===== src/rtl/writeback_slot_scheduler_if.sv =====
// rtl/writeback_slot_scheduler_if.sv - request/grant bundle between strand issue logic and the writeback slot scheduler
interface writeback_slot_scheduler_if #(
    parameter int NUM_REQUESTERS = 4,
    parameter int IDX_W          = $clog2(NUM_REQUESTERS)
);
    logic [NUM_REQUESTERS-1:0] request;
    logic [NUM_REQUESTERS-1:0] request_long;
    logic                      flush;
    logic [NUM_REQUESTERS-1:0] grant_oh;
    logic                      grant_valid;
    logic [IDX_W-1:0]          grant_idx;

    modport master (
        output request, request_long, flush,
        input  grant_oh, grant_valid, grant_idx
    );

    modport slave (
        input  request, request_long, flush,
        output grant_oh, grant_valid, grant_idx
    );
endinterface


===== src/rtl/writeback_slot_scheduler.sv =====
// rtl/writeback_slot_scheduler.sv - round-robin issue arbiter that keeps issued instructions off the same writeback cycle
// Optional conflict statistics counter built when WB_SCHED_STATS_EN is defined.
module writeback_slot_scheduler #(
    parameter int NUM_REQUESTERS = 4,
    parameter int SHORT_LATENCY  = 1,
    parameter int LONG_LATENCY   = 4
) (
    input  logic                      clk,
    input  logic                      reset,
    writeback_slot_scheduler_if.slave req_if,
    output logic [LONG_LATENCY-1:0]   slot_reserved,
    output logic [31:0]               conflict_count
);
    localparam int IDX_W = $clog2(NUM_REQUESTERS);
    // Reservation bit for a grant after the shift: latency-2; latency 1 yields no bit.
    localparam logic [LONG_LATENCY-1:0] LONG_MASK  = LONG_LATENCY'(1) << (LONG_LATENCY - 2);
    localparam logic [LONG_LATENCY-1:0] SHORT_MASK = (LONG_LATENCY'(1) << SHORT_LATENCY) >> 2;

    logic [LONG_LATENCY-1:0]   slot_reserved_q, slot_reserved_d;
    logic [IDX_W-1:0]          ptr_q, ptr_d;
    logic                      short_free;
    logic [NUM_REQUESTERS-1:0] eligible;
    logic [IDX_W:0]            cand;
    logic [NUM_REQUESTERS-1:0] grant_oh;
    logic                      grant_valid;
    logic [IDX_W-1:0]          grant_idx;
    logic                      grant_long;

    always_comb begin
        short_free  = ~slot_reserved_q[SHORT_LATENCY-1];
        eligible    = req_if.request & (req_if.request_long | {NUM_REQUESTERS{short_free}});
        grant_valid = 1'b0;
        grant_idx   = '0;
        cand        = '0;
        // Scan from farthest to nearest offset so the nearest eligible strand wins.
        if (!req_if.flush) begin
            for (int off = NUM_REQUESTERS - 1; off >= 0; off--) begin
                cand = {1'b0, ptr_q} + (IDX_W + 1)'(off);
                if (cand >= (IDX_W + 1)'(NUM_REQUESTERS)) begin
                    cand = cand - (IDX_W + 1)'(NUM_REQUESTERS);
                end
                if (eligible[cand[IDX_W-1:0]]) begin
                    grant_valid = 1'b1;
                    grant_idx   = cand[IDX_W-1:0];
                end
            end
        end
        grant_oh   = NUM_REQUESTERS'(grant_valid) << grant_idx;
        grant_long = grant_valid & req_if.request_long[grant_idx];

        slot_reserved_d = slot_reserved_q >> 1;
        if (grant_valid) begin
            slot_reserved_d = slot_reserved_d | (grant_long ? LONG_MASK : SHORT_MASK);
        end
        if (req_if.flush) begin
            slot_reserved_d = '0;
        end

        ptr_d = ptr_q;
        if (grant_valid) begin
            ptr_d = (grant_idx == IDX_W'(NUM_REQUESTERS - 1)) ? '0 : grant_idx + IDX_W'(1);
        end
    end

    always_ff @(posedge clk) begin
        if (reset) begin
            slot_reserved_q <= '0;
            ptr_q           <= '0;
        end else begin
            slot_reserved_q <= slot_reserved_d;
            ptr_q           <= ptr_d;
        end
    end

    assign req_if.grant_oh    = grant_oh;
    assign req_if.grant_valid = grant_valid;
    assign req_if.grant_idx   = grant_idx;
    assign slot_reserved      = slot_reserved_q;

`ifdef WB_SCHED_STATS_EN
    logic [31:0] conflict_count_q, conflict_count_d;

    always_comb begin
        conflict_count_d = conflict_count_q;
        if ((|req_if.request) && !grant_valid && !req_if.flush && (conflict_count_q != 32'hFFFF_FFFF)) begin
            conflict_count_d = conflict_count_q + 32'd1;
        end
    end

    always_ff @(posedge clk) begin
        if (reset) begin
            conflict_count_q <= '0;
        end else begin
            conflict_count_q <= conflict_count_d;
        end
    end

    assign conflict_count = conflict_count_q;
`else
    assign conflict_count = 32'h0;
`endif
endmodule

===== src/flat_wrapper.sv =====
// flat-port wrapper written by rule: the top's interface ports become plain ports
module writeback_slot_scheduler_flat 
#(
    parameter int NUM_REQUESTERS = 4,
    parameter int SHORT_LATENCY  = 1,
    parameter int LONG_LATENCY   = 4
)
  (clk, reset, slot_reserved, conflict_count, req_if_request, req_if_request_long, req_if_flush, req_if_grant_oh, req_if_grant_valid, req_if_grant_idx);
  writeback_slot_scheduler_if #(.NUM_REQUESTERS(NUM_REQUESTERS)) req_if_i ();
  input  logic clk;
  input  logic reset;
  output logic [LONG_LATENCY-1:0] slot_reserved;
  output logic [31:0] conflict_count;
  input wire logic [$bits(req_if_i.request)-1:0] req_if_request;
  input wire logic [$bits(req_if_i.request_long)-1:0] req_if_request_long;
  input wire logic [$bits(req_if_i.flush)-1:0] req_if_flush;
  output wire logic [$bits(req_if_i.grant_oh)-1:0] req_if_grant_oh;
  output wire logic [$bits(req_if_i.grant_valid)-1:0] req_if_grant_valid;
  output wire logic [$bits(req_if_i.grant_idx)-1:0] req_if_grant_idx;
  assign req_if_i.request = req_if_request;
  assign req_if_i.request_long = req_if_request_long;
  assign req_if_i.flush = req_if_flush;
  assign req_if_grant_oh = req_if_i.grant_oh;
  assign req_if_grant_valid = req_if_i.grant_valid;
  assign req_if_grant_idx = req_if_i.grant_idx;
  writeback_slot_scheduler #(.NUM_REQUESTERS(NUM_REQUESTERS), .SHORT_LATENCY(SHORT_LATENCY), .LONG_LATENCY(LONG_LATENCY)) u_core (.clk(clk), .reset(reset), .req_if(req_if_i), .slot_reserved(slot_reserved), .conflict_count(conflict_count));
endmodule

===== config.mk =====
export PLATFORM = ihp-sg13g2
export DESIGN_NAME = writeback_slot_scheduler_flat
export DESIGN_NICKNAME = d
export VERILOG_FILES = /design/src/rtl/writeback_slot_scheduler_if.sv /design/src/rtl/writeback_slot_scheduler.sv /design/src/flat_wrapper.sv
export SDC_FILE = /design/constraint.sdc
export NUM_CORES = 1
export LEC_CHECK = 0
export ABC_AREA = 1
export BUFFER_PORTS_ARGS = -buffer_cell sg13g2_buf_2
export CORE_AREA = 20 20 83 86
export CTS_CLUSTER_DIAMETER = 100
export DETAILED_ROUTE_END_ITERATION = 10
export DIE_AREA = 0 0 103 106
export PLACE_DENSITY = 0.61
export REMOVE_ABC_BUFFERS = 1
export SYNTH_ARGS = -nofsm -noshare
export SYNTH_HDL_FRONTEND = slang
export SYNTH_SLANG_ARGS = --single-unit

===== constraint.sdc =====
create_clock -name clk -period 2.35 [get_ports clk]
set_input_delay 0.5875 -clock clk [delete_from_list [all_inputs] [get_ports clk]]
set_output_delay 0.5875 -clock clk [all_outputs]
set_load 0.005 [all_outputs]

== Yosys cells after proc, flatten, opt, wreduce, memory -nomap -nowiden ==
Index checks and enable logic that the tools add are counted.

* Output and inout bits: 43
* Input port bits: 11
* Word-level logic and storage cells: 61
* Register bits: 6

* Eq/ne operators: 1
* Reductions and logical operators: 2
* Add/subtract/negate cells: 8
* Bitwise logic cells: 6
* Multiplexer cells: 31
* Shifts and indexed selects: 1
* Order comparisons: 9

{| class="wikitable"
|+ Operator list
! kind !! number
|-
| two-way mux 2 bit || 14
|-
| < comparator 2 x 3 -> 1 bit, second input constant || 5
|-
| binary-select mux 1 bit (select 2 bit) || 5
|-
| two-way mux 1 bit || 10
|-
| greater-or-equal comparator 3 bit, second input constant || 3
|-
| subtractor 2 x 1 -> 2 bit, second input constant || 4
|-
| adder 2 x 2 -> 3 bit, second input constant || 2
|-
| two-way mux 3 bit || 2
|-
| AND 4 bit || 1
|-
| bitwise OR 4 bit || 1
|-
| left shift 1 x 2 -> 4 bit || 1
|-
| adder 2 x 1 -> 3 bit, second input constant || 1
|-
| greater-or-equal comparator 2 x 3 -> 1 bit, second input constant || 1
|-
| bitwise OR 3 bit || 1
|-
| OR reduction 3 bit || 1
|-
| adder 2 x 1 -> 2 bit, second input constant || 1
|-
| == test 2 bit, second input constant || 1
|-
| NOT 1 bit || 2
|-
| OR reduction 2 bit || 1
|-
| AND 1 bit || 1
|}

== Longest topological paths before layout ==
Gate-level depths: netlist of the first run.

* Depth in word-level cells: 17
* Gate-level depth with buffers: 13
* Mapped depth without buffers: 13

== Worst setup path before layout of the first run ==
No wires, ideal clock.

* Kind: in2out
* Start point: input req_if_request_long[2]
* End point: output req_if_grant_oh[2]
* Path buffers: 0
* Required time: 1.762 ns
* Slack: 0.464 ns
* Stages on the path: 10
* Data arrival time: 1.299 ns
* Cells stage by stage: inv_2 nand2_2 nand3_1 nand2_2 inv_2 o21ai_1 nand3_1 a21oi_2 nand3_1 inv_1

* Word-level cells in the longest chain between the ends: 10
* Elaborated cells on any way between the ends: 21
* Those cells by class: 1 x shift; 18 x mux; 2 x bitwise

{| class="wikitable"
|+ RTL lines
! item !! line !! source
|-
| start: declaration || flat_wrapper.sv:15 || <nowiki>input wire logic [$bits(req_if_i.request_long)-1:0] req_if_request_long;</nowiki>
|-
| bitwise OR 4 bit * || writeback_slot_scheduler.sv:31 || <nowiki>eligible = req_if.request & (req_if.request_long | {NUM_REQUESTERS{short_free}});</nowiki>
|-
| AND 4 bit * || writeback_slot_scheduler.sv:31 ||
|-
| binary-select mux 1 bit (select 2 bit) || writeback_slot_scheduler.sv:42 || <nowiki>if (eligible[cand[IDX_W-1:0]]) begin</nowiki>
|-
| two-way mux 1 bit (implied by the code) || writeback_slot_scheduler.sv:42 ||
|-
| two-way mux 2 bit (3 in a row) || writeback_slot_scheduler.sv:42 ||
|-
| two-way mux 2 bit * || writeback_slot_scheduler.sv:42 ||
|-
| two-way mux 2 bit * || writeback_slot_scheduler.sv:36 || <nowiki>if (!req_if.flush) begin</nowiki>
|-
| via req_if_grant_idx[1] || flat_wrapper.sv:19 || <nowiki>output wire logic [$bits(req_if_i.grant_idx)-1:0] req_if_grant_idx;</nowiki>
|-
| left shift 1 x 2 -> 4 bit * || writeback_slot_scheduler.sv:48 || <nowiki>grant_oh = NUM_REQUESTERS'(grant_valid) << grant_idx;</nowiki>
|-
| end: declaration || flat_wrapper.sv:17 || <nowiki>output wire logic [$bits(req_if_i.grant_oh)-1:0] req_if_grant_oh;</nowiki>
|}

The timed path passes the listed nets; every way through them passes the cells marked *. The select of a mux whose other input is x is not followed.

== Worst setup path after layout of the first run ==
* Start point: input req_if_request_long[2]
* End point: output req_if_grant_oh[2]

* Word-level cells in the longest chain between the ends: 10
* Elaborated cells on any way between the ends: 21
* Those cells by class: 1 x shift; 18 x mux; 2 x bitwise

{| class="wikitable"
|+ RTL lines
! item !! line
|-
| bitwise OR 4 bit * || writeback_slot_scheduler.sv:31
|-
| AND 4 bit * || writeback_slot_scheduler.sv:31
|-
| binary-select mux 1 bit (select 2 bit) || writeback_slot_scheduler.sv:42
|-
| two-way mux 1 bit (implied by the code) || writeback_slot_scheduler.sv:42
|-
| two-way mux 1 bit / two-way mux 2 bit (equally long branches) (4 in a row) || writeback_slot_scheduler.sv:42
|-
| two-way mux 1 bit / two-way mux 2 bit (equally long branches) || writeback_slot_scheduler.sv:36
|-
| left shift 1 x 2 -> 4 bit * || writeback_slot_scheduler.sv:48
|}

Mark *: on every way between the ends. The rest lies on a longest branch, timed or not. The select of a mux whose other input is x is not followed.

==> metrics.log, run 1 <==
INFO  metric outcome = complete, no violations
INFO  metric hpwlAfterDp = between 2000 and 3000 µm
INFO  metric cell_internal_pwr = around 190 µW
INFO  metric grt.total_usage = 4.142%
INFO  metric antenna_left = 0
INFO  metric reg_to_reg_end = u_core.slot_reserved[2]$_SDFF_PP0_
INFO  metric path_cells = buf_2 -> inv_2 -> nand2_2 -> nand3_1 -> nand2_2 -> inv_2 -> o21ai_1 -> nand3_1 -> a21oi_2 -> nand3_1 -> inv_1 -> buf_2
INFO  metric flow.area_growth_from_synthesis = 18.98%
INFO  metric critical_path_cell_count = 12
INFO  metric pin_count = between 50 and 60
INFO  metric worst_pin_slew = about 180 ps
INFO  metric crit_end = req_if_grant_oh[2]
INFO  metric tapcells = 0
INFO  metric cts_setup_buffers = 0
INFO  metric num_rows = 16
INFO  metric clock_h_tree_levels = 1
INFO  metric clkTransAtPathRegs = 30 ps
INFO  metric timing.hold.worst.class = register to register
INFO  metric finClkSkew = approximately 8.7 ps
INFO  metric critical_path.slowest_cell = sg13g2_a21oi_2
INFO  metric net-switching-power = 104.0 µW
INFO  metric final.period_utilization = about 93%
INFO  metric pwr-share-clk = around 17%
INFO  metric hold_slack = 290.3 ps
INFO  metric floorplan.core_area = 3774 µm²
INFO  metric tritoncts.num_buffers = 3
INFO  metric largest_net_degree_at_the_start_of_global_routing = 8
INFO  metric final_nets = 163
INFO  metric timing.setup.tns = 0 ps
INFO  metric global_route_overflow = 0
INFO  metric powerDensity = ~200 nW/µm²
INFO  metric first_global_vias = between 700 and 800
INFO  metric yosys_register_bits = 5
INFO  metric hold_path_startpoint = u_core.slot_reserved[1]$_SDFF_PP0_
INFO  metric die-height = about 110 µm
INFO  metric latest_clock_arrival_within_the_worst_skew_pair = approximately 150 ps
INFO  metric ir_drop = ~1.7 mV
INFO  metric sequentialPowerShare = 43.2%
INFO  metric slew-limit-headroom = about 93%
INFO  metric arrival = around 1600 ps
INFO  metric crit_path_max_incr_delay = around 170 ps
INFO  metric antenna_cells_inserted = 0
INFO  metric synthesis.yosys.warnings = 1
INFO  metric worst-endpoint-required = 1760 ps
INFO  metric number_of_search_and_repair_iterations_in_the_first_detailed_routing_pass = 4
INFO  metric finalMaxSlewViolations = 0
INFO  metric drt_first_iter_violations = 51
INFO  metric gpl.final_weighted_congestion = a little over 0.5
INFO  metric cp_num_buf_inv = 5
INFO  metric cts_root_buf = sg13g2_buf_2
INFO  metric numClockSinks = 5
INFO  metric power.switching_fraction = 35.06%
INFO  metric first_pass_grt_wire_length = between 4000 and 5000 µm
INFO  metric r2r_slack = slightly above 1000 ps
INFO  metric fp.dieArea = roughly 11000 µm²
INFO  metric ff2ff_path_depth = 11
INFO  metric cts-resized-gates = 0
INFO  metric critical_path.top_delay_family = simple AND/OR/NAND/NOR gates
INFO  metric post_cts_hold_buffer_count = 0
INFO  metric finalSetupViolCount = 0
INFO  metric leakagePower = ~150 nW
INFO  metric unrepaired_setup_endpoints_after_global_routing = no
INFO  metric totalWireLength = roughly 3100 µm
INFO  metric syn_avg_cell_area = ~10 µm²
INFO  metric cts.path.max_buffers = 2
INFO  metric worstSetupPathType = primary input to output port
INFO  metric cp-start-kind = primary input
INFO  metric critical_path.endpoint_type = output port
INFO  metric wl_per_cell = 20.34 µm
INFO  metric share_comb_of_total_power = 39.6%
INFO  metric worst_setup_path_startpoint = req_if_request_long[2]
INFO  metric start_util = 32.93%
INFO  metric drv_fanout = 0
INFO  metric cts_tree = built
INFO  metric post_synth_inst_count = ~120
INFO  metric grt_antenna_before_repair = 0
INFO  metric r2r-start = u_core.ptr_q[0]$_SDFFE_PP0P_
INFO  metric post_route_cells_drive_above_1_share = about a third
INFO  metric synth.cell_area = around 1200 µm²
INFO  metric largest_fanout_of_any_net_on_the_critical_path = 6
INFO  metric via_count = 683
INFO  metric peak_freq = about 460 MHz
INFO  metric numPortBuffers = 20
INFO  metric max_cap_violations = 0
INFO  metric timing.final.hold_violations = 0
INFO  metric die_w = 103 µm
INFO  metric yosysUniqueCellTypes = 20
INFO  metric post_route_minimum_period = between 2000 and 2500 ps
INFO  metric most_prevalent_standard_cell_on_the_critical_path = sg13g2_nand3_1
INFO  metric avgViaCountPerCell = between 4 and 5
INFO  metric part_of_the_yosys_area_used_for_sequential_elements = 19.71%
INFO  metric post-route-drc-count = 0
-- metrics by stage --
stage | std cells | area, µm² | power (mW) | setup slack, ps | util, %
global placement | 147 | 1446 | 0.2421 | 218.7 | 38.32
floorplan | 127 | 1265 | 0.2094 | 463.9 | -
finish | 151 | 1479 | 0.2965 | 173.4 | 39.18
detailed placement | 147 | 1446 | 0.2440 | 190.9 | 38.32
global route | 151 | 1479 | 0.3204 | 36.84 | 39.18
CTS | 151 | 1479 | 0.2948 | 182.0 | 39.18
-- metal layers --
layer | vias to the layer above | global-route usage, % | wire length, µm | part of all wire, %
Metal2 | 307 | 10.57 | 1605 | 52
Metal5 | - | 0 | 0 | 0
Metal1 | 372 | - | - | -
Metal4 | 0 | 0 | 7 | 0.23
Metal3 | 4 | 6.583 | 1458 | 47
-- layout make-up --
| cell class | instances | area (µm²) |
|---|---|---|
| multi-input cells | 68 | 640.5 |
| clock inverters | 1 | 5.443 |
| fillers | 265 | 2295 |
| repair buffers | 20 | 181.4 |
| clock buffers | 3 | 27.22 |
| inverters | 16 | 103.4 |
| flip-flops and latches | 5 | 244.9 |
| tie cells | 38 | 275.8 |
-- worst min path at each step --
| stage | slack [ps] | cells after the start | endpoint |
|---|---|---|---|
| 2_1_floorplan | 280 | 1 | u_core.slot_reserved[0]$_SDFF_PP0_ |
| 3_3_place_gp | 270 | 1 | u_core.slot_reserved[1]$_SDFF_PP0_ |
| 3_5_place_dp | 270 | 1 | u_core.slot_reserved[1]$_SDFF_PP0_ |
| 4_1_cts | 300 | 1 | u_core.slot_reserved[0]$_SDFF_PP0_ |
| 5_1_grt | 310 | 1 | u_core.slot_reserved[0]$_SDFF_PP0_ |
| 6_report | 290 | 1 | u_core.slot_reserved[0]$_SDFF_PP0_ |
-- kinds of logic after synthesis --
group                  Yosys count  share of synthesized area (%)
flip-flops                       5                          19.71
AO/OA/AOI/OAI                    6                          4.818
other                            2                          1.168
buffers and inverters           49                          27.59
XOR/XNOR                         1                          1.168
AND/OR/NAND/NOR                 61                          45.55
-- placed cells by master, fill, tap and decap left out --
master	n
sg13g2_nand2_2	15
sg13g2_nand3_1	19
sg13g2_xnor2_1	1
sg13g2_and2_1	1
sg13g2_tiehi	5
sg13g2_a21oi_1	3
sg13g2_tielo	33
sg13g2_a21oi_2	1
sg13g2_inv_4	1
sg13g2_and3_1	2
sg13g2_inv_1	10
sg13g2_nor2_1	5
sg13g2_dfrbpq_1	5
sg13g2_nor2_2	2
sg13g2_nand2_1	15
sg13g2_nor2b_2	1
sg13g2_nor3_2	1
sg13g2_buf_2	23
sg13g2_inv_2	6
sg13g2_o21ai_1	2
-- worst reg2reg max path, stage delays in order (launching register included) --
cell             delay [ps]
sg13g2_dfrbpq_1         290
sg13g2_xnor2_1          190
sg13g2_inv_2             70
sg13g2_nand3_1           60
sg13g2_nand2_2           50
sg13g2_nand2_1           50
sg13g2_nand3_1           80
sg13g2_nand2_2           60
sg13g2_nand2_2          110
sg13g2_nand2_1           60
sg13g2_nand3_1           80
sg13g2_a21oi_1          100
-- state kept, by name (all words and copies together) (netlist names) --
register and count:
u_core.ptr_q 2, u_core.slot_reserved 3
-- power by group through the flow --
stage               Clock (mW)  Combinational [mW]  Sequential, mW
floorplan                    0              0.0810           0.128
finish                  0.0510               0.117           0.128
CTS                     0.0516               0.115           0.128
global placement             0               0.112           0.130
global route            0.0568               0.135           0.129
detailed placement           0               0.114           0.130
-- synth_stat cells (all sizes together) --
cell type | number | share of area [%]
nand3 | 19 | 14
dfrbpq | 5 | 20
and2 | 1 | 0.73
inv | 16 | 8.3
nor2b | 1 | 1.0
xnor2 | 1 | 1.2
buf | 33 | 19
nor3 | 1 | 1.3
tiehi | 1 | 0.58
and3 | 2 | 2.0
tielo | 1 | 0.58
a21oi | 4 | 3.4
nor2 | 7 | 4.7
nand2 | 30 | 22
o21ai | 2 | 1.5
Note: power is estimated with default switching activity, not from simulation.
==> inputs of run 2 (changes only) <==
==> constraint.sdc (replaced) <==
create_clock -name clk -period 2.35 [get_ports clk]
set_input_delay 0.1175 -clock clk [delete_from_list [all_inputs] [get_ports clk]]
set_output_delay 0.1175 -clock clk [all_outputs]
set_load 0.005 [all_outputs]
==> run 2 against run 1 <==
  * Highest routed layer unchanged
  * Largest power group unchanged
  * Critical path depth down 3
  * Final cell count stayed put
  * Sequential share of layout area stayed put
  * Setup slack better by 680 ps
  * Clock skew down 8.5 ps
==> metrics.log, run 2 (synthesized netlist as in run 1, its figures left out) <==
INFO  metric outcome = complete, no violations
INFO  metric worstSetupPathType = register to output port
INFO  metric holdPathStages = 2
INFO  metric pin_count = 54
INFO  metric pwr-share-clk = 16.6%
INFO  metric min_delay_worst_endpoint = u_core.ptr_q[0]$_SDFFE_PP0P_
INFO  metric numClockSinks = 5
INFO  metric share_comb_of_total_power = roughly two fifths
INFO  metric ir_drop = 2.195 mV
INFO  metric ff2ff_path_depth = 11
INFO  metric flip_flop_count_of_the_largest_register_after_layout = 3
INFO  metric gpl.final_weighted_congestion = approximately 0.52
INFO  metric largest_net_degree_at_the_start_of_global_routing = 8
INFO  metric cp-start-kind = register
INFO  metric grt_antenna_before_repair = 0
INFO  metric powerDensity = approximately 200 nW/µm²
INFO  metric cts-resized-gates = 0
INFO  metric largest_fanout_of_any_net_on_the_critical_path = 7
INFO  metric totalWireLength = ~3100 µm
INFO  metric antenna_cells_inserted = 0
INFO  metric worst_pin_slew = between 150 and 200 ps
INFO  metric clkTransAtPathRegs = about 40 ps
INFO  metric first_global_vias = approximately 730
INFO  metric post_cts_hold_buffer_count = 0
INFO  metric finClkSkew = 0.2171 ps
INFO  metric r2r_slack = around 1000 ps
INFO  metric dpl.cell_count = 147
INFO  metric reg_to_reg_end = u_core.slot_reserved[2]$_SDFF_PP0_
INFO  metric clock_h_tree_levels = 1
INFO  metric finalInstanceArea = 1479 µm²
INFO  metric r2r-start = u_core.ptr_q[0]$_SDFFE_PP0P_
INFO  metric finalMaxSlewViolations = 0
INFO  metric hold_path_startpoint = reset
INFO  metric floorplan.core_area = 3774 µm²
INFO  metric final_core_util = approximately two fifths
INFO  metric hpwlAfterDp = about 2900 µm
INFO  metric sequentialPowerShare = between 40% and 50%
INFO  metric hold_slack = 98.62 ps
INFO  metric final_critical_path_setup_slack = 857.0 ps
INFO  metric cts_root_buf = sg13g2_buf_2
INFO  metric max_cap_violations = 0
INFO  metric leakagePower = 144.3 nW
INFO  metric finalSetupViolCount = 0
INFO  metric preCtsSetupSlack = about 1000 ps
INFO  metric drt_first_iter_violations = 37
INFO  metric cts.path.max_buffers = 2
INFO  metric fp.dieArea = ~11000 µm²
INFO  metric post_route_cells_drive_above_1_share = 33.11%
INFO  metric timing.final.hold_violations = 0
INFO  metric start_util = 32.93%
INFO  metric flow.area_growth_from_synthesis = 18.98%
INFO  metric placedInstanceArea = roughly 1400 µm²
INFO  metric post-route-drc-count = 0
INFO  metric unrepaired_setup_endpoints_after_global_routing = no
INFO  metric peak_freq = about 670 MHz
INFO  metric grt.total_usage = under 10%
INFO  metric via_count = around 660
INFO  metric cts_setup_buffers = 0
INFO  metric report.power.total = 295.9 µW
INFO  metric cts_tree = built
INFO  metric drv_fanout = 0
INFO  metric global_route_overflow = 0
INFO  metric power.switching_fraction = a little over a third
INFO  metric die_w = roughly 100 µm
INFO  metric latest_clock_arrival_within_the_worst_skew_pair = approximately 140 ps
INFO  metric slew-limit-headroom = slightly above 90%
INFO  metric post_route_minimum_period = between 1000 and 1500 ps
INFO  metric wl_per_cell = about 21 µm
INFO  metric avgViaCountPerCell = 4.351
INFO  metric tapcells = 0
INFO  metric finalNonFillerCells = between 150 and 200
INFO  metric worst-endpoint-required = ~2200 ps
INFO  metric final_common_cell = sg13g2_tielo
INFO  metric number_of_search_and_repair_iterations_in_the_first_detailed_routing_pass = 4
INFO  metric timing.setup.tns = 0 ps
INFO  metric tritoncts.num_buffers = 3
INFO  metric num_rows = 16
INFO  metric cell_internal_pwr = ~190 µW
INFO  metric net-switching-power = 103.3 µW
INFO  metric die-height = about 110 µm
INFO  metric critical_path.endpoint_type = output port
INFO  metric timing.hold.worst.class = primary input to register
INFO  metric layout.cells.most_common_list = 33 x sg13g2_tielo, 23 x sg13g2_buf_2, 19 x sg13g2_nand3_1, 15 x sg13g2_nand2_2, 15 x sg13g2_nand2_1
INFO  metric final.period_utilization = roughly 64%
INFO  metric arrival = between 1000 and 1500 ps
INFO  metric numPortBuffers = 20
INFO  metric first_pass_grt_wire_length = roughly 4900 µm
INFO  metric final_nets = 163
INFO  metric antenna_left = 0
[run 2: cell counts in the layout (fill, tap and decap cells not counted)]
Identical to the previous run, type by type.
[run 2: how the worst max path moves through the flow]
| stage | from | slack (ps) | end | cells past startpoint |
|---|---|---|---|---|
| floorplan | u_core.ptr_q[0]$_SDFFE_PP0P_ | 1240 | u_core.slot_reserved[2]$_SDFF_PP0_ | 11 |
| global placement | u_core.ptr_q[0]$_SDFFE_PP0P_ | 1040 | req_if_grant_oh[2] | 10 |
| detailed placement | u_core.ptr_q[0]$_SDFFE_PP0P_ | 1020 | req_if_grant_oh[2] | 9 |
| CTS | u_core.ptr_q[0]$_SDFFE_PP0P_ | 860 | req_if_grant_oh[2] | 9 |
| global route | u_core.ptr_q[0]$_SDFFE_PP0P_ | 740 | req_if_grant_oh[2] | 9 |
| finish | u_core.ptr_q[0]$_SDFFE_PP0P_ | 860 | req_if_grant_oh[2] | 9 |
[run 2: layout make-up]
type	count	area [µm²]
multi-input cells	68	640.5
fillers	270	2295
clock buffers	3	27.22
tie cells	38	275.8
clock inverters	1	5.443
inverters	16	103.4
flip-flops and latches	5	244.9
repair buffers	20	181.4
[run 2: critical path, stage by stage (launching register included)]
cell             delay [ps]
sg13g2_dfrbpq_1         290
sg13g2_nand3_1          180
sg13g2_nand2_2           90
sg13g2_inv_2             30
sg13g2_o21ai_1           80
sg13g2_nand3_1          110
sg13g2_a21oi_2          170
sg13g2_nand3_1          150
sg13g2_inv_1             50
sg13g2_buf_2             80
[run 2: per-layer routing]
metal | global-route usage (%) | vias to the layer above | part of all wire, % | wire [µm]
Metal5 | 0 | - | 0 | 0
Metal2 | 10.90 | 278 | 53 | 1671
Metal4 | 0 | 0 | 0.86 | 27
Metal3 | 6.419 | 8 | 46 | 1442
Metal1 | - | 371 | - | -
[run 2: power by group through the flow]
stage	logic, mW	registers, mW	clock network, mW
after floorplan	0.0810	0.128	0
after global placement	0.113	0.130	0
after detailed placement	0.115	0.130	0
after CTS	0.116	0.129	0.0501
after global routing	0.136	0.129	0.0548
final	0.118	0.129	0.0493
